--- src/rtl/ospfb_input_pacer.sv ---
// ospfb_input_pacer
// Paces an upstream sample stream into the OSPFB polyphase front end. A slot
// counter (modtimer) walks 0..MAX_CNT-1 on every cycle the downstream is ready.
// Only the first PAUSE slots of each frame carry data. A 2-entry skid buffer
// absorbs upstream jitter. Starved pass slots are still consumed so the frame
// cadence never slips; they are flagged and counted instead.
module ospfb_input_pacer #(
  parameter int WIDTH   = 16,
  parameter int MAX_CNT = 64,
  parameter int PAUSE   = 48,
  parameter int START   = 47
) (
  input  logic                       clk,
  input  logic                       rst,
  input  logic [WIDTH-1:0]           s_axis_tdata_i,
  input  logic                       s_axis_tvalid_i,
  output logic                       s_axis_tready_o,
  output logic [WIDTH-1:0]           m_axis_tdata_o,
  output logic                       m_axis_tvalid_o,
  input  logic                       m_axis_tready_i,
  output logic                       m_axis_tlast_o,
  output logic [$clog2(MAX_CNT)-1:0] modtimer_o,
  output logic                       underflow_o,
  output logic [15:0]                underflow_cnt_o
);

  localparam int TW  = $clog2(MAX_CNT);
  localparam int TW1 = TW + 1;

  // One extra bit so PAUSE == MAX_CNT (no pause window) compares correctly.
  localparam logic [TW1-1:0] PAUSE_X    = TW1'(PAUSE);
  localparam logic [TW-1:0]  LAST_SLOT  = TW'(MAX_CNT - 1);
  localparam logic [TW-1:0]  START_SLOT = TW'(START);
  localparam logic [TW-1:0]  TLAST_SLOT = TW'(PAUSE - 1);

  logic [TW-1:0]    mt_q, mt_d;
  logic [1:0]       occ_q, occ_d;
  logic [WIDTH-1:0] buf_q [2];
  logic [WIDTH-1:0] buf_d [2];
  logic             uf_q, uf_d;
  logic [15:0]      ucnt_q, ucnt_d;

  logic in_pass;
  logic slot;
  logic push;
  logic pop;
  logic starve;

  // Handshake and window decode. Both ready/valid come from registered state
  // only (plus reset gating), so there is no combinational path s_axis -> m_axis.
  assign in_pass         = {1'b0, mt_q} < PAUSE_X;
  assign slot            = m_axis_tready_i && !rst;
  assign m_axis_tvalid_o = !rst && in_pass && (occ_q != 2'd0);
  assign m_axis_tlast_o  = m_axis_tvalid_o && (mt_q == TLAST_SLOT);
  assign s_axis_tready_o = !rst && (occ_q != 2'd2);
  assign m_axis_tdata_o  = buf_q[0];
  assign modtimer_o      = mt_q;
  assign underflow_o     = uf_q;
  assign underflow_cnt_o = ucnt_q;

  assign push   = s_axis_tvalid_i && s_axis_tready_o;
  assign pop    = m_axis_tvalid_o && m_axis_tready_i;
  assign starve = slot && in_pass && (occ_q == 2'd0);

  // Slot counter and starvation bookkeeping advance only on slots.
  always_comb begin
    // NOTE: every signal driven here gets a default first, so no path through
    // the block leaves it unassigned and no latch is inferred.
    mt_d   = mt_q;
    uf_d   = uf_q;
    ucnt_d = ucnt_q;
    if (slot) begin
      mt_d = (mt_q == LAST_SLOT) ? '0 : mt_q + TW'(1);
      if (starve) begin
        uf_d   = 1'b1;
        ucnt_d = (ucnt_q == 16'hFFFF) ? ucnt_q : ucnt_q + 16'd1;
      end
    end
  end

  // Skid buffer next state: FIFO order, push lands behind any existing entry.
  always_comb begin
    buf_d[0] = buf_q[0];
    buf_d[1] = buf_q[1];
    occ_d    = occ_q;
    unique case ({push, pop})
      2'b10: begin
        buf_d[occ_q[0]] = s_axis_tdata_i;
        occ_d           = occ_q + 2'd1;
      end
      2'b01: begin
        // With a single entry the head is left as is, so tdata holds its last
        // value through the pause window instead of showing a stale entry 1.
        if (occ_q == 2'd2) begin
          buf_d[0] = buf_q[1];
        end
        occ_d = occ_q - 2'd1;
      end
      2'b11: begin
        // Only reachable with one entry (tready is low when full): the new
        // sample replaces the popped head.
        buf_d[0] = s_axis_tdata_i;
      end
      default: begin
      end
    endcase
  end

  // Control state: reset restarts the frame at START with an empty buffer.
  always_ff @(posedge clk) begin
    // NOTE: sequential state uses non-blocking assignments so every register
    // samples pre-edge values regardless of statement order.
    if (rst) begin
      mt_q   <= START_SLOT;
      occ_q  <= 2'd0;
      uf_q   <= 1'b0;
      ucnt_q <= 16'd0;
    end else begin
      mt_q   <= mt_d;
      occ_q  <= occ_d;
      uf_q   <= uf_d;
      ucnt_q <= ucnt_d;
    end
  end

  // Sample storage.
  always_ff @(posedge clk) begin
    // NOTE: the data entries are deliberately not reset; occupancy alone
    // decides whether they are meaningful, and tvalid masks them while empty.
    buf_q[0] <= buf_d[0];
    buf_q[1] <= buf_d[1];
  end

endmodule

--- config.mk ---
export PLATFORM = asap7
export DESIGN_NAME = ospfb_input_pacer
export DESIGN_NICKNAME = d
export VERILOG_FILES = /design/src/rtl/ospfb_input_pacer.sv
export SDC_FILE = /design/constraint.sdc
export NUM_CORES = 1
export LEC_CHECK = 0
export ABC_CLOCK_PERIOD_IN_PS = 440
export BUFFER_PORTS_ARGS = -buffer_cell BUFx3_ASAP7_75t_R
export CORE_ASPECT_RATIO = 1.5
export CORE_UTILIZATION = 52
export CORNER = WC
export CTS_CLUSTER_SIZE = 20
export DETAILED_ROUTE_END_ITERATION = 10
export PLACE_DENSITY_LB_ADDON = 0.25
export REMOVE_ABC_BUFFERS = 1
export SETUP_SLACK_MARGIN = 30.0
export SLEW_MARGIN = 15
export SYNTH_ARGS = -nofsm -noshare
export SYNTH_HDL_FRONTEND = slang
export SYNTH_SLANG_ARGS = --single-unit
--- constraint.sdc ---
# times in ps, capacitances in fF
create_clock -name clk -period 440 [get_ports clk]
set_input_delay 22 -clock clk [delete_from_list [all_inputs] [get_ports clk]]
set_output_delay 22 -clock clk [all_outputs]
set_load 0.5 [all_outputs]
* Yosys cells after proc, flatten, opt, wreduce, memory -nomap -nowiden *
Memory sizes are Yosys's and may differ from the RTL's.
Cells that the tools add are included.

operators by class
  $add $sub $neg = 4
  magnitude comparators = 3
  eq/ne operators = 8
  muxes and demuxes = 8
  bitwise gates (word level) = 2
  reductions and logical operators = 16

operator list
  kind                     count
  $mux W16                 3
  $pmux W16 S3             1
  $bwmux W32               1
  $add A16 B1 Y16 const B  1
  $demux W16 S1            1
  $eq A16 B16 Y1 const B   1
  $eq A6 B6 Y1 const B     2
  $logic_and A1 B1 Y1      10
  $add A6 B1 Y6 const B    1
  $eq A2 B2 Y1 const B     3
  $lt A6 B6 Y1 const B     1
  $mux W6                  1
  $pmux W2 S2              1
  $reduce_bool A2 Y1       2
  $reduce_and A3 Y1        1
  $add A2 B1 Y2 const B    1
  $eq A2 B1 Y1 const B     1
  $ge A2 B2 Y1 const B     1
  $logic_not A2 Y1         1
  $lt A2 B1 Y1 const B     1
  $ne A2 B2 Y1 const B     1
  $not A1 Y2               1
  $reduce_and A2 Y1        1
  $sub A2 B1 Y2 const B    1
  2 further kinds          2

storage, ports and cells
  register bits after elaboration = 25
  bits in writable memories = 32
  output and inout bits = 42
  word-level logic and storage cells = 46
  memories = 1

memory list
  name   words  bits a word  read ports  clocked after Yosys merged registers in  write ports  RTL line  RTL
  buf_q  2      16           2           0                                        2            38        logic [WIDTH-1:0] buf_q [2];

* Depth between registers and ports, before layout *
Gate-level depths: netlist of run 1.

  depth in word-level cells = 7
  gate-level depth with buffers = 7
  mapped depth without buffers = 4

* Least setup slack after synthesis of run 1 *
Ideal clock, no wire load.

  path type = register -> register
  from = register ucnt_q[1] (netlist: underflow_cnt_o[1])
  to = register ucnt_q[14] (netlist: underflow_cnt_o[14])
  setup time = 30.0 ps
  arrival = 406.4 ps
  required time = 410.0 ps
  setup slack = 3.7 ps
  cell stages (with the launch flop) = 7
  buffers on the path = 2
  period minus slack after synthesis = 436.3 ps
  path through = DFFHQNx1 > OR5x1 > OR5x1 > BUFx6f > BUFx12f > OR5x1 > OAI21x1

between the ends
  cells in the longest elaborated chain, start to end = 3

ends and longest elaborated chain
  what                                                     RTL line  RTL
  start, declared                                          41        logic [15:0] ucnt_q, ucnt_d;
  start signal, assigned                                   122       ucnt_q <= ucnt_d;
  branches (longest 3 deep; another with $add A16 B1 Y16)  -

Several ways; the timed one is not identified.
A chain may end at the register's enable or synchronous reset.

* Final worst setup path of run 1 *
  from = register ucnt_q[1] (netlist: underflow_cnt_o[1])
  to = register ucnt_q[6] (netlist: underflow_cnt_o[6])

Same word-level chain as after synthesis.

==> results.toml, run 1 <==
[synthesis]
synth.distinct_cells = 33
synth_warnings = 1
syn_avg_cell_area_um2 = 0.122
ys_seq_elements = 57
synthCells = 411
ys_seq_area_share_pct = 33.2
synthesis.area_um2 = 50.1

[clocking]
clk_pin_slew_ps = 29
htreeDepth = 3
cts_buffers = 9
cts_buffer_depth = 2
clock-sinks = 57
root_buffer = "BUFx4"
clk_latency_ps = 88
cts_tree = "built"

[timing]
min_period_ps = 401
setup_viol = 0
rsz0062_at_grt = "false"
layout_setup_ws_ps = 39.4
tightest_slew_ps = 170
hold_viol = 0
slew_headroom_pct = 46.8
min_period_over_period_pct = 91.0
maxClockFrequency_ghz = 2.50
slew_violations = 0
finClkSkew_ps = 4.99

[cells_and_area]
syn_to_final_growth_pct = 18.9
diodes = 0
stdcell_area_um2 = 59.6
drive_gt1_share_pct = 46.8
nNetsFinal = 507
utilization_pct = 63.2

[critical_path]
arrival_ps = 482
crit_path_end_kind = "flop"
worstSetupPathType = "reg -> reg"
r2r_slack_ps = 39
path_max_fanout = 5
cp-start-kind = "flop"
required_ps = 521

[run]
maxCapViolations = 0

[die]
die_x_um = 10.0
ios = 62
core_um2 = 94.3
rows = 44
initial_core_util_pct = 53.1
die_h_um = 14.0
die_area_um2 = 140

[pwr]
power_frac_seq_pct = 46.1
p_leak_nw = 739
switching_share_pct = 26.0
internal_power_w = 0.000265
p_sw_w = 0.0000933
ir_drop_uv = 1430
clkPwrFrac_pct = 23.3
power_density_nw_per_um2 = 6020
pwr-share-comb_pct = 30.6

[placed_design]
place_area_um2 = 55.7
dp_hpwl_um = 721
dp_slack_ps = 29.4
gp_congestion = 0.561
portBuffers = 61

[global_route]
grt_pass1_wl_mm = 1.68
grt_max_degree = 27
grt_pass1_vias = 3757
grt_overflow = 0
track_usage_pct = 9.28

[hold_path]
hp-class = "in -> reg"

[drt]
wl_per_cell_um = 1.78
drt_iter0_drc = 87
drt_wl_total_mm = 1.03
num_vias = 3819
ant_nets = 0
first_pass_iters = 4
viasPerCell = 6.62
remaining_drc_errors = 0

[outcome]
status = "completed"
==> cells in the mapped netlist (all sizes together) <==
cell | count | area share, %
AND3 | 22 | 3.8
OA211 | 5 | 1.2
OAI21 | 7 | 1.6
NOR3 | 9 | 2.9
AOI211 | 1 | 0.35
AO21 | 11 | 1.9
AND4 | 2 | 0.41
NAND2 | 9 | 1.6
OR4 | 23 | 4.7
OR5 | 7 | 1.7
AO22 | 1 | 0.26
AOI21 | 3 | 0.70
AND5 | 2 | 0.81
AO32 | 16 | 3.7
OR2 | 11 | 1.9
OA31 | 18 | 7.9
OR3 | 25 | 4.4
BUF | 51 | 8.2
XOR2 | 1 | 0.32
DFFHQN | 57 | 33
AND2 | 36 | 6.3
XNOR2 | 2 | 0.64
OA21 | 22 | 4.5
AO211 | 1 | 0.47
INV | 62 | 5.4
NOR2 | 7 | 1.2
==> power groups by stage <==
stage	logic, W	registers, W	clock network, W
3_3_place_gp	0.000105	0.000170	0
4_1_cts	0.000109	0.000166	0.0000839
6_report	0.000110	0.000165	0.0000835
3_5_place_dp	0.000106	0.000170	0
2_1_floorplan	0.0000724	0.000170	0
5_1_grt	0.000116	0.000167	0.0000881
==> cells in the final DEF (no fill, tap or decap), types with 2 or more instances in the layout <==
cell type / n
BUFx3: 70
INVx1: 61
DFFHQNx1: 57
BUFx2: 45
AND2x2: 36
OR3x1: 25
AND3x1: 22
OR4x1: 22
OA21x2: 22
OA31x2: 18
AO32x1: 16
OR2x2: 11
AO21x1: 11
NAND2x1: 9
NOR3x1: 9
BUFx4: 9
NOR2x1: 7
OAI21x1: 7
OR5x1: 6
OA211x2: 5
AOI21x1: 3
AND4x1: 2
XNOR2x2: 2
BUFx4f: 2
==> stage by stage <==
step	hold WS [ps]	cells	power, W	setup TNS, ps
after floorplan	13.3	360	0.000243	-3806
after global placement	62.5	531	0.000275	0
after detailed placement	63.6	531	0.000276	0
after CTS	3.66	568	0.000359	0
after global routing	1.29	577	0.000370	0
final	4.78	577	0.000359	0
==> worst paths after layout <==
kind | from | endpoint | cells past startpoint
hold reg to reg | underflow_cnt_o[7] | underflow_cnt_o[7] | 1
setup reg to reg | underflow_cnt_o[1] | underflow_cnt_o[6] | 5
hold / removal | rst | modtimer_o[1] | 3
setup / recovery | underflow_cnt_o[1] | underflow_cnt_o[6] | 5
==> flip-flops by register name, summed over array words and instances, names as in the netlist <==
name             count
buf_q               32
underflow_o          1
modtimer_o           6
occ_q                2
underflow_cnt_o     16
==> layer usage <==
layer  track usage (%)  wire length (um)  up-vias
M1                   -                 -     1548
M2                17.7               333     1997
M3                20.6               562      235
M4                2.95                99       39
M5                3.38                29        0
M6                   0                 0        0
M7                   0                 0        -
==> critical path, cell delays in order (launching register included) <==
cell and delay, ps:
DFFHQNx1 86, BUFx3 41, OR3x1 45, OR5x1 78
OR5x2 93, OA211x2 52
==> area by class of cell <==
cell class / instances / area (um2)
Clock buffer: 13 / 1.39
Fill cell: 503 / 34.7
Inverter: 62 / 2.73
Multi-Input combinational cell: 241 / 26.7
Sequential cell: 57 / 16.6
Tap cell: 88 / 2.57
Timing Repair Buffer: 116 / 9.64
==> what timing repair did <==
action | in CTS | in global routing
resized for setup | 0 | 5
hold buffers | 19 | 0
setup endpoints to repair | 3 | 22
pin swaps | 0 | 4
setup buffers | 5 | 9
endpoints found under the hold margin | 21 | 0
==> logic make-up after synthesis <==
logic type,synth area share [%]
simple gates,29.7
buf+inv,13.6
compound gates,22.5
flops,33.2
xor+xnor,0.960
No activity file was read; power rests on OpenSTA's default activity.
==> inputs of run 2 (changes only) <==
- ABC_CLOCK_PERIOD_IN_PS: 440 -> 390
- CORE_UTILIZATION: 52 -> 56
- clock period: 440 -> 390 ps (I/O delays scaled with it)
==> results.toml, run 2 (synthesized netlist as in run 1, its figures left out) <==
[pwr]
p_leak_nw = 852
power_frac_seq_pct = 42.7
power_density_nw_per_um2 = 6830
internal_power_w = 0.000324
ir_drop_uv = 2420
switching_share_pct = 25.7
pwr-share-comb_pct = 31.1
p_sw_w = 0.000112
clkPwrFrac_pct = 26.2

[cells_and_area]
syn_to_final_growth_pct = 27.7
diodes = 0
utilization_pct = 73.6
final_cell_mix = "75 x BUFx3, 60 x INVx1, 57 x DFFHQNx1, 56 x BUFx2, 36 x AND2x2"
largest_reg_flops = 32
largest_register = "buf_q"
nNetsFinal = 538
drive_gt1_share_pct = 51.6
mostFrequentLayoutCell = "BUFx3"

[run]
maxCapViolations = 0

[drt]
num_vias = 4049
first_pass_iters = 4
m3_length_um = 619
viasPerCell = 6.67
drt_wl_total_mm = 1.11
drt_iter0_drc = 52
route.m4.wl_um = 88
wl_m2_um = 357
remaining_drc_errors = 0
ant_nets = 0
wl_per_cell_um = 1.82

[clocking]
htreeDepth = 3
root_buffer = "BUFx4"
cts_tree = "built"
cts_buffers = 9
clk_latency_ps = 90
clk_pin_slew_ps = 29
clock-sinks = 57
cts_buffer_depth = 2

[placed_design]
dp_slack_ps = -6.18
dp_hpwl_um = 742
gp_congestion = 0.557
portBuffers = 61

[critical_path]
r2r_slack_ps = 4
required_ps = 459
crit_path_start = "underflow_cnt_o[0]"
worstReg2RegStart = "underflow_cnt_o[0]"
path_max_fanout = 5
ff2ff_path_depth = 5
crit_path_end_kind = "flop"
r2r-end = "underflow_cnt_o[12]"
crit_path_end = "underflow_cnt_o[12]"
arrival_ps = 455
worstSetupPathType = "reg -> reg"
cp-start-kind = "flop"

[timing]
slew_violations = 0
hold_viol = 0
tightest_slew_ps = 90.2
layout_setup_ws_ps = 4.40
slew_headroom_pct = 71.8
min_period_over_period_pct = 98.9
finClkSkew_ps = 5.30
setup_viol = 0
maxClockFrequency_ghz = 2.59
rsz0062_at_grt = "true"
min_period_ps = 386

[global_route]
grt_overflow = 0
track_usage_pct = 10.3
grt_max_degree = 23
grt_pass1_wl_mm = 1.75
grt_pass1_vias = 3898

[die]
ios = 62
die_h_um = 13.6
die_area_um2 = 132
rows = 42
die_x_um = 9.72
initial_core_util_pct = 57.6
core_um2 = 87.0

[hold_path]
hp-class = "in -> reg"

[outcome]
status = "completed"
[run 2: cell types whose count changed in the layout (fill, tap and decap cells not counted), moves of 2 or more]
cell,previous run,this run
BUFx12f,0,2
BUFx3,70,75
BUFx2,45,56
BUFx6f,1,13
NOR2x1,7,5
NAND2x2,0,2
NAND2x1,9,7
BUFx4f,2,4
NOR2x2,0,2
[run 2: repair_timing]
action / in CTS / in global routing
setup buffers: 10 / 7
setup endpoints to repair: 47 / 49
resized for setup: 19 / 19
hold buffers: 19 / 0
cloned: 4 / 2
endpoints found under the hold margin: 19 / 0
pin swaps: 11 / 22
[run 2: stage by stage]
| stage | cells | hold WS (ps) | TNS (ps) | total power [W] | cell area [um2] |
|---|---|---|---|---|---|
| 3_3_place_gp | 549 | 54.2 | -11.3 | 0.000313 | 57.6 |
| 5_1_grt | 607 | 6.01 | -8.39 | 0.000450 | 64.0 |
| 2_1_floorplan | 360 | 10.8 | -6019 | 0.000274 | 46.0 |
| 4_1_cts | 598 | 3.92 | 0 | 0.000433 | 62.6 |
| 3_5_place_dp | 549 | 55.2 | -19.8 | 0.000314 | 57.6 |
| 6_report | 607 | 8.98 | 0 | 0.000437 | 64.0 |
[run 2: final cells by class]
cell class,instances,area (um2)
Clock buffer,16,1.87
Fill cell,462,23.0
Inverter,62,2.74
Multi-Input combinational cell,242,27.2
Sequential cell,57,16.6
Tap cell,84,2.45
Timing Repair Buffer,146,13.1
[run 2: worst min-delay path by stage]
stage                    startpoint            end  slack, ps  depth (start not counted)
floorplan                       rst       occ_q[1]         11                          1
global placement                rst       occ_q[1]         54                          2
detailed placement              rst       occ_q[1]         55                          2
CTS                 s_axis_tvalid_i       occ_q[1]          4                          3
global route        s_axis_tvalid_i       occ_q[1]          6                          3
finish              m_axis_tready_i  modtimer_o[0]          9                          4
[run 2: layer usage]
metal	GRT usage, %	share of wire [%]	vias up
M7	0	0	-
M4	2.93	8.0	47
M3	24.2	56	231
M1	-	-	1615
M6	0	0	0
M5	3.88	3.6	0
M2	18.7	32	2156
[run 2: worst max-delay path, cell delays in order (launching register included)]
cell	delay (ps)
DFFHQNx1	84
OR5x1	82
OR5x1	73
BUFx3	41
OR5x1	68
OAI21x1	17
[run 2: power groups by stage]
stage	Sequential [W]	Combinational [W]	Clock, W
detailed placement	0.000192	0.000122	0
CTS	0.000186	0.000131	0.000115
finish	0.000186	0.000136	0.000115
global route	0.000187	0.000142	0.000120
floorplan	0.000192	0.0000816	0
global placement	0.000192	0.000121	0
==> inputs of run 3 (changes only) <==
- CORE_UTILIZATION: 56 -> 58
==> results.toml, run 3 (synthesized netlist as in run 1, its figures left out) <==
[outcome]
status = "finished with violations"
violations = "setup timing"

[die]
die_area_um2 = 128
die_h_um = 13.4
core_um2 = 83.7
rows = 41
initial_core_util_pct = 59.9
die_x_um = 9.59
ios = 62

[cells_and_area]
mostFrequentLayoutCell = "BUFx3"
largest_reg_flops = 32
final_cell_mix = "70 x BUFx3, 57 x INVx1, 57 x DFFHQNx1, 47 x BUFx2, 36 x AND2x2"
largest_register = "buf_q"
instances_no_fill = 599
syn_to_final_growth_pct = 27.8
utilization_pct = 76.6
drive_gt1_share_pct = 52.0
diodes = 0
nNetsFinal = 533

[timing]
layout_setup_ws_ps = -6.06
finClkSkew_ps = 5.75
maxClockFrequency_ghz = 2.52
min_period_over_period_pct = 102
hold_viol = 0
tightest_slew_ps = 118
setup_viol = 4
slew_headroom_pct = 63.3
rsz0062_at_grt = "true"
min_period_ps = 396
slew_violations = 0

[global_route]
grt_pass1_vias = 3808
grt_max_degree = 23
grt_pass1_wl_mm = 1.76
grt_overflow = 0
track_usage_pct = 10.9

[hold_path]
hp-class = "in -> reg"

[clocking]
clk_latency_ps = 88
cts_buffers = 9
cts_buffer_depth = 2
clock-sinks = 57
htreeDepth = 3
root_buffer = "BUFx4"
clk_pin_slew_ps = 30
cts_tree = "built"

[placed_design]
place_inst = 540
gp_congestion = 0.555
portBuffers = 61
dp_hpwl_um = 701

[critical_path]
cp-start-kind = "flop"
path_max_fanout = 5
crit_path_end_kind = "flop"
arrival_ps = 479
worstSetupPathType = "reg -> reg"
required_ps = 473

[drt]
drt_iter0_drc = 79
wl_per_cell_um = 1.86
ant_nets = 0
num_vias = 4011
first_pass_iters = 4
drt_wl_total_mm = 1.12
remaining_drc_errors = 0
viasPerCell = 6.70

[pwr]
p_leak_nw = 861
power.total_w = 0.000430
ir_drop_uv = 2310
power_density_nw_per_um2 = 6710

[run]
maxCapViolations = 0
## run 3: changes by cell type in the layout (fill, tap and decap cells not counted), moves of 2 or more
cell,previous run,this run
BUFx3,75,70
BUFx2,56,47
BUFx6f,13,22
INVx1,60,57
NOR3x2,0,3
NOR3x1,9,6
BUFx4f,4,2
INVx2,2,4
NOR2x1,5,7
NOR2x2,2,0
## run 3: what timing repair did
action,in CTS,in global routing
hold buffers,19,0
endpoints found under the hold margin,21,0
pin swaps,10,60
resized for setup,36,32
setup buffers,12,6
cloned,6,1
setup endpoints to repair,30,51
## run 3: report_power, final
part           leakage, nW  internal, W  switching, W
registers              170     0.000178    0.00000773
clock network         29.1    0.0000591     0.0000483
logic                  662    0.0000799     0.0000556
total                  861     0.000317      0.000112
## run 3: per-stage QoR
step	hold slack, ps	setup slack (ps)	area, um2	setup TNS [ps]
final	19.4	-6.06	64.1	-14.9
after floorplan	10.8	-179	46.0	-6019
after global placement	79.7	-8.55	56.9	-22.6
after CTS	15.6	1.42	62.6	0
after detailed placement	81.1	-12.0	56.9	-31.8
after global routing	14.6	-11.7	64.1	-50.0
## run 3: final timing paths
| check | start | to | slack (ps) | cells past startpoint |
|---|---|---|---|---|
| worst max register to register | occ_q[1] | underflow_cnt_o[13] | -6 | 6 |
| worst min-delay path | s_axis_tvalid_i | buf_q[0][2] | 19 | 3 |
| worst min register to register | buf_q[0][21] | buf_q[0][21] | 100 | 2 |
| worst max-delay path | occ_q[1] | underflow_cnt_o[13] | -6 | 6 |
## run 3: per-layer routing
metal / wire, um / up-vias / track usage [%] / part of all wire (%)
M4: 126 / 47 / 3.50 / 11
M1: - / 1601 / - / -
M6: 0 / 0 / 0 / 0
M5: 43 / 0 / 3.80 / 3.9
M7: 0 / - / 0 / 0
M2: 346 / 2099 / 20.6 / 31
M3: 599 / 264 / 24.5 / 54
## run 3: final cells by class
type                       instances  area (um2)
sequential                        57        16.6
tap                               82        2.39
clock buffer                      14        1.63
fill                             422        19.6
inverter                          62        2.81
clock inverter                     1      0.0729
multi-input combinational        242        27.4
timing repair buffer             141        13.2
## run 3: worst max-delay path: stages, from the launching register on
cell      delay, ps
DFFHQNx1         93
BUFx3            36
NAND2x1          29
OR5x1            92
BUFx6f           40
OR3x1            44
OA211x2          55
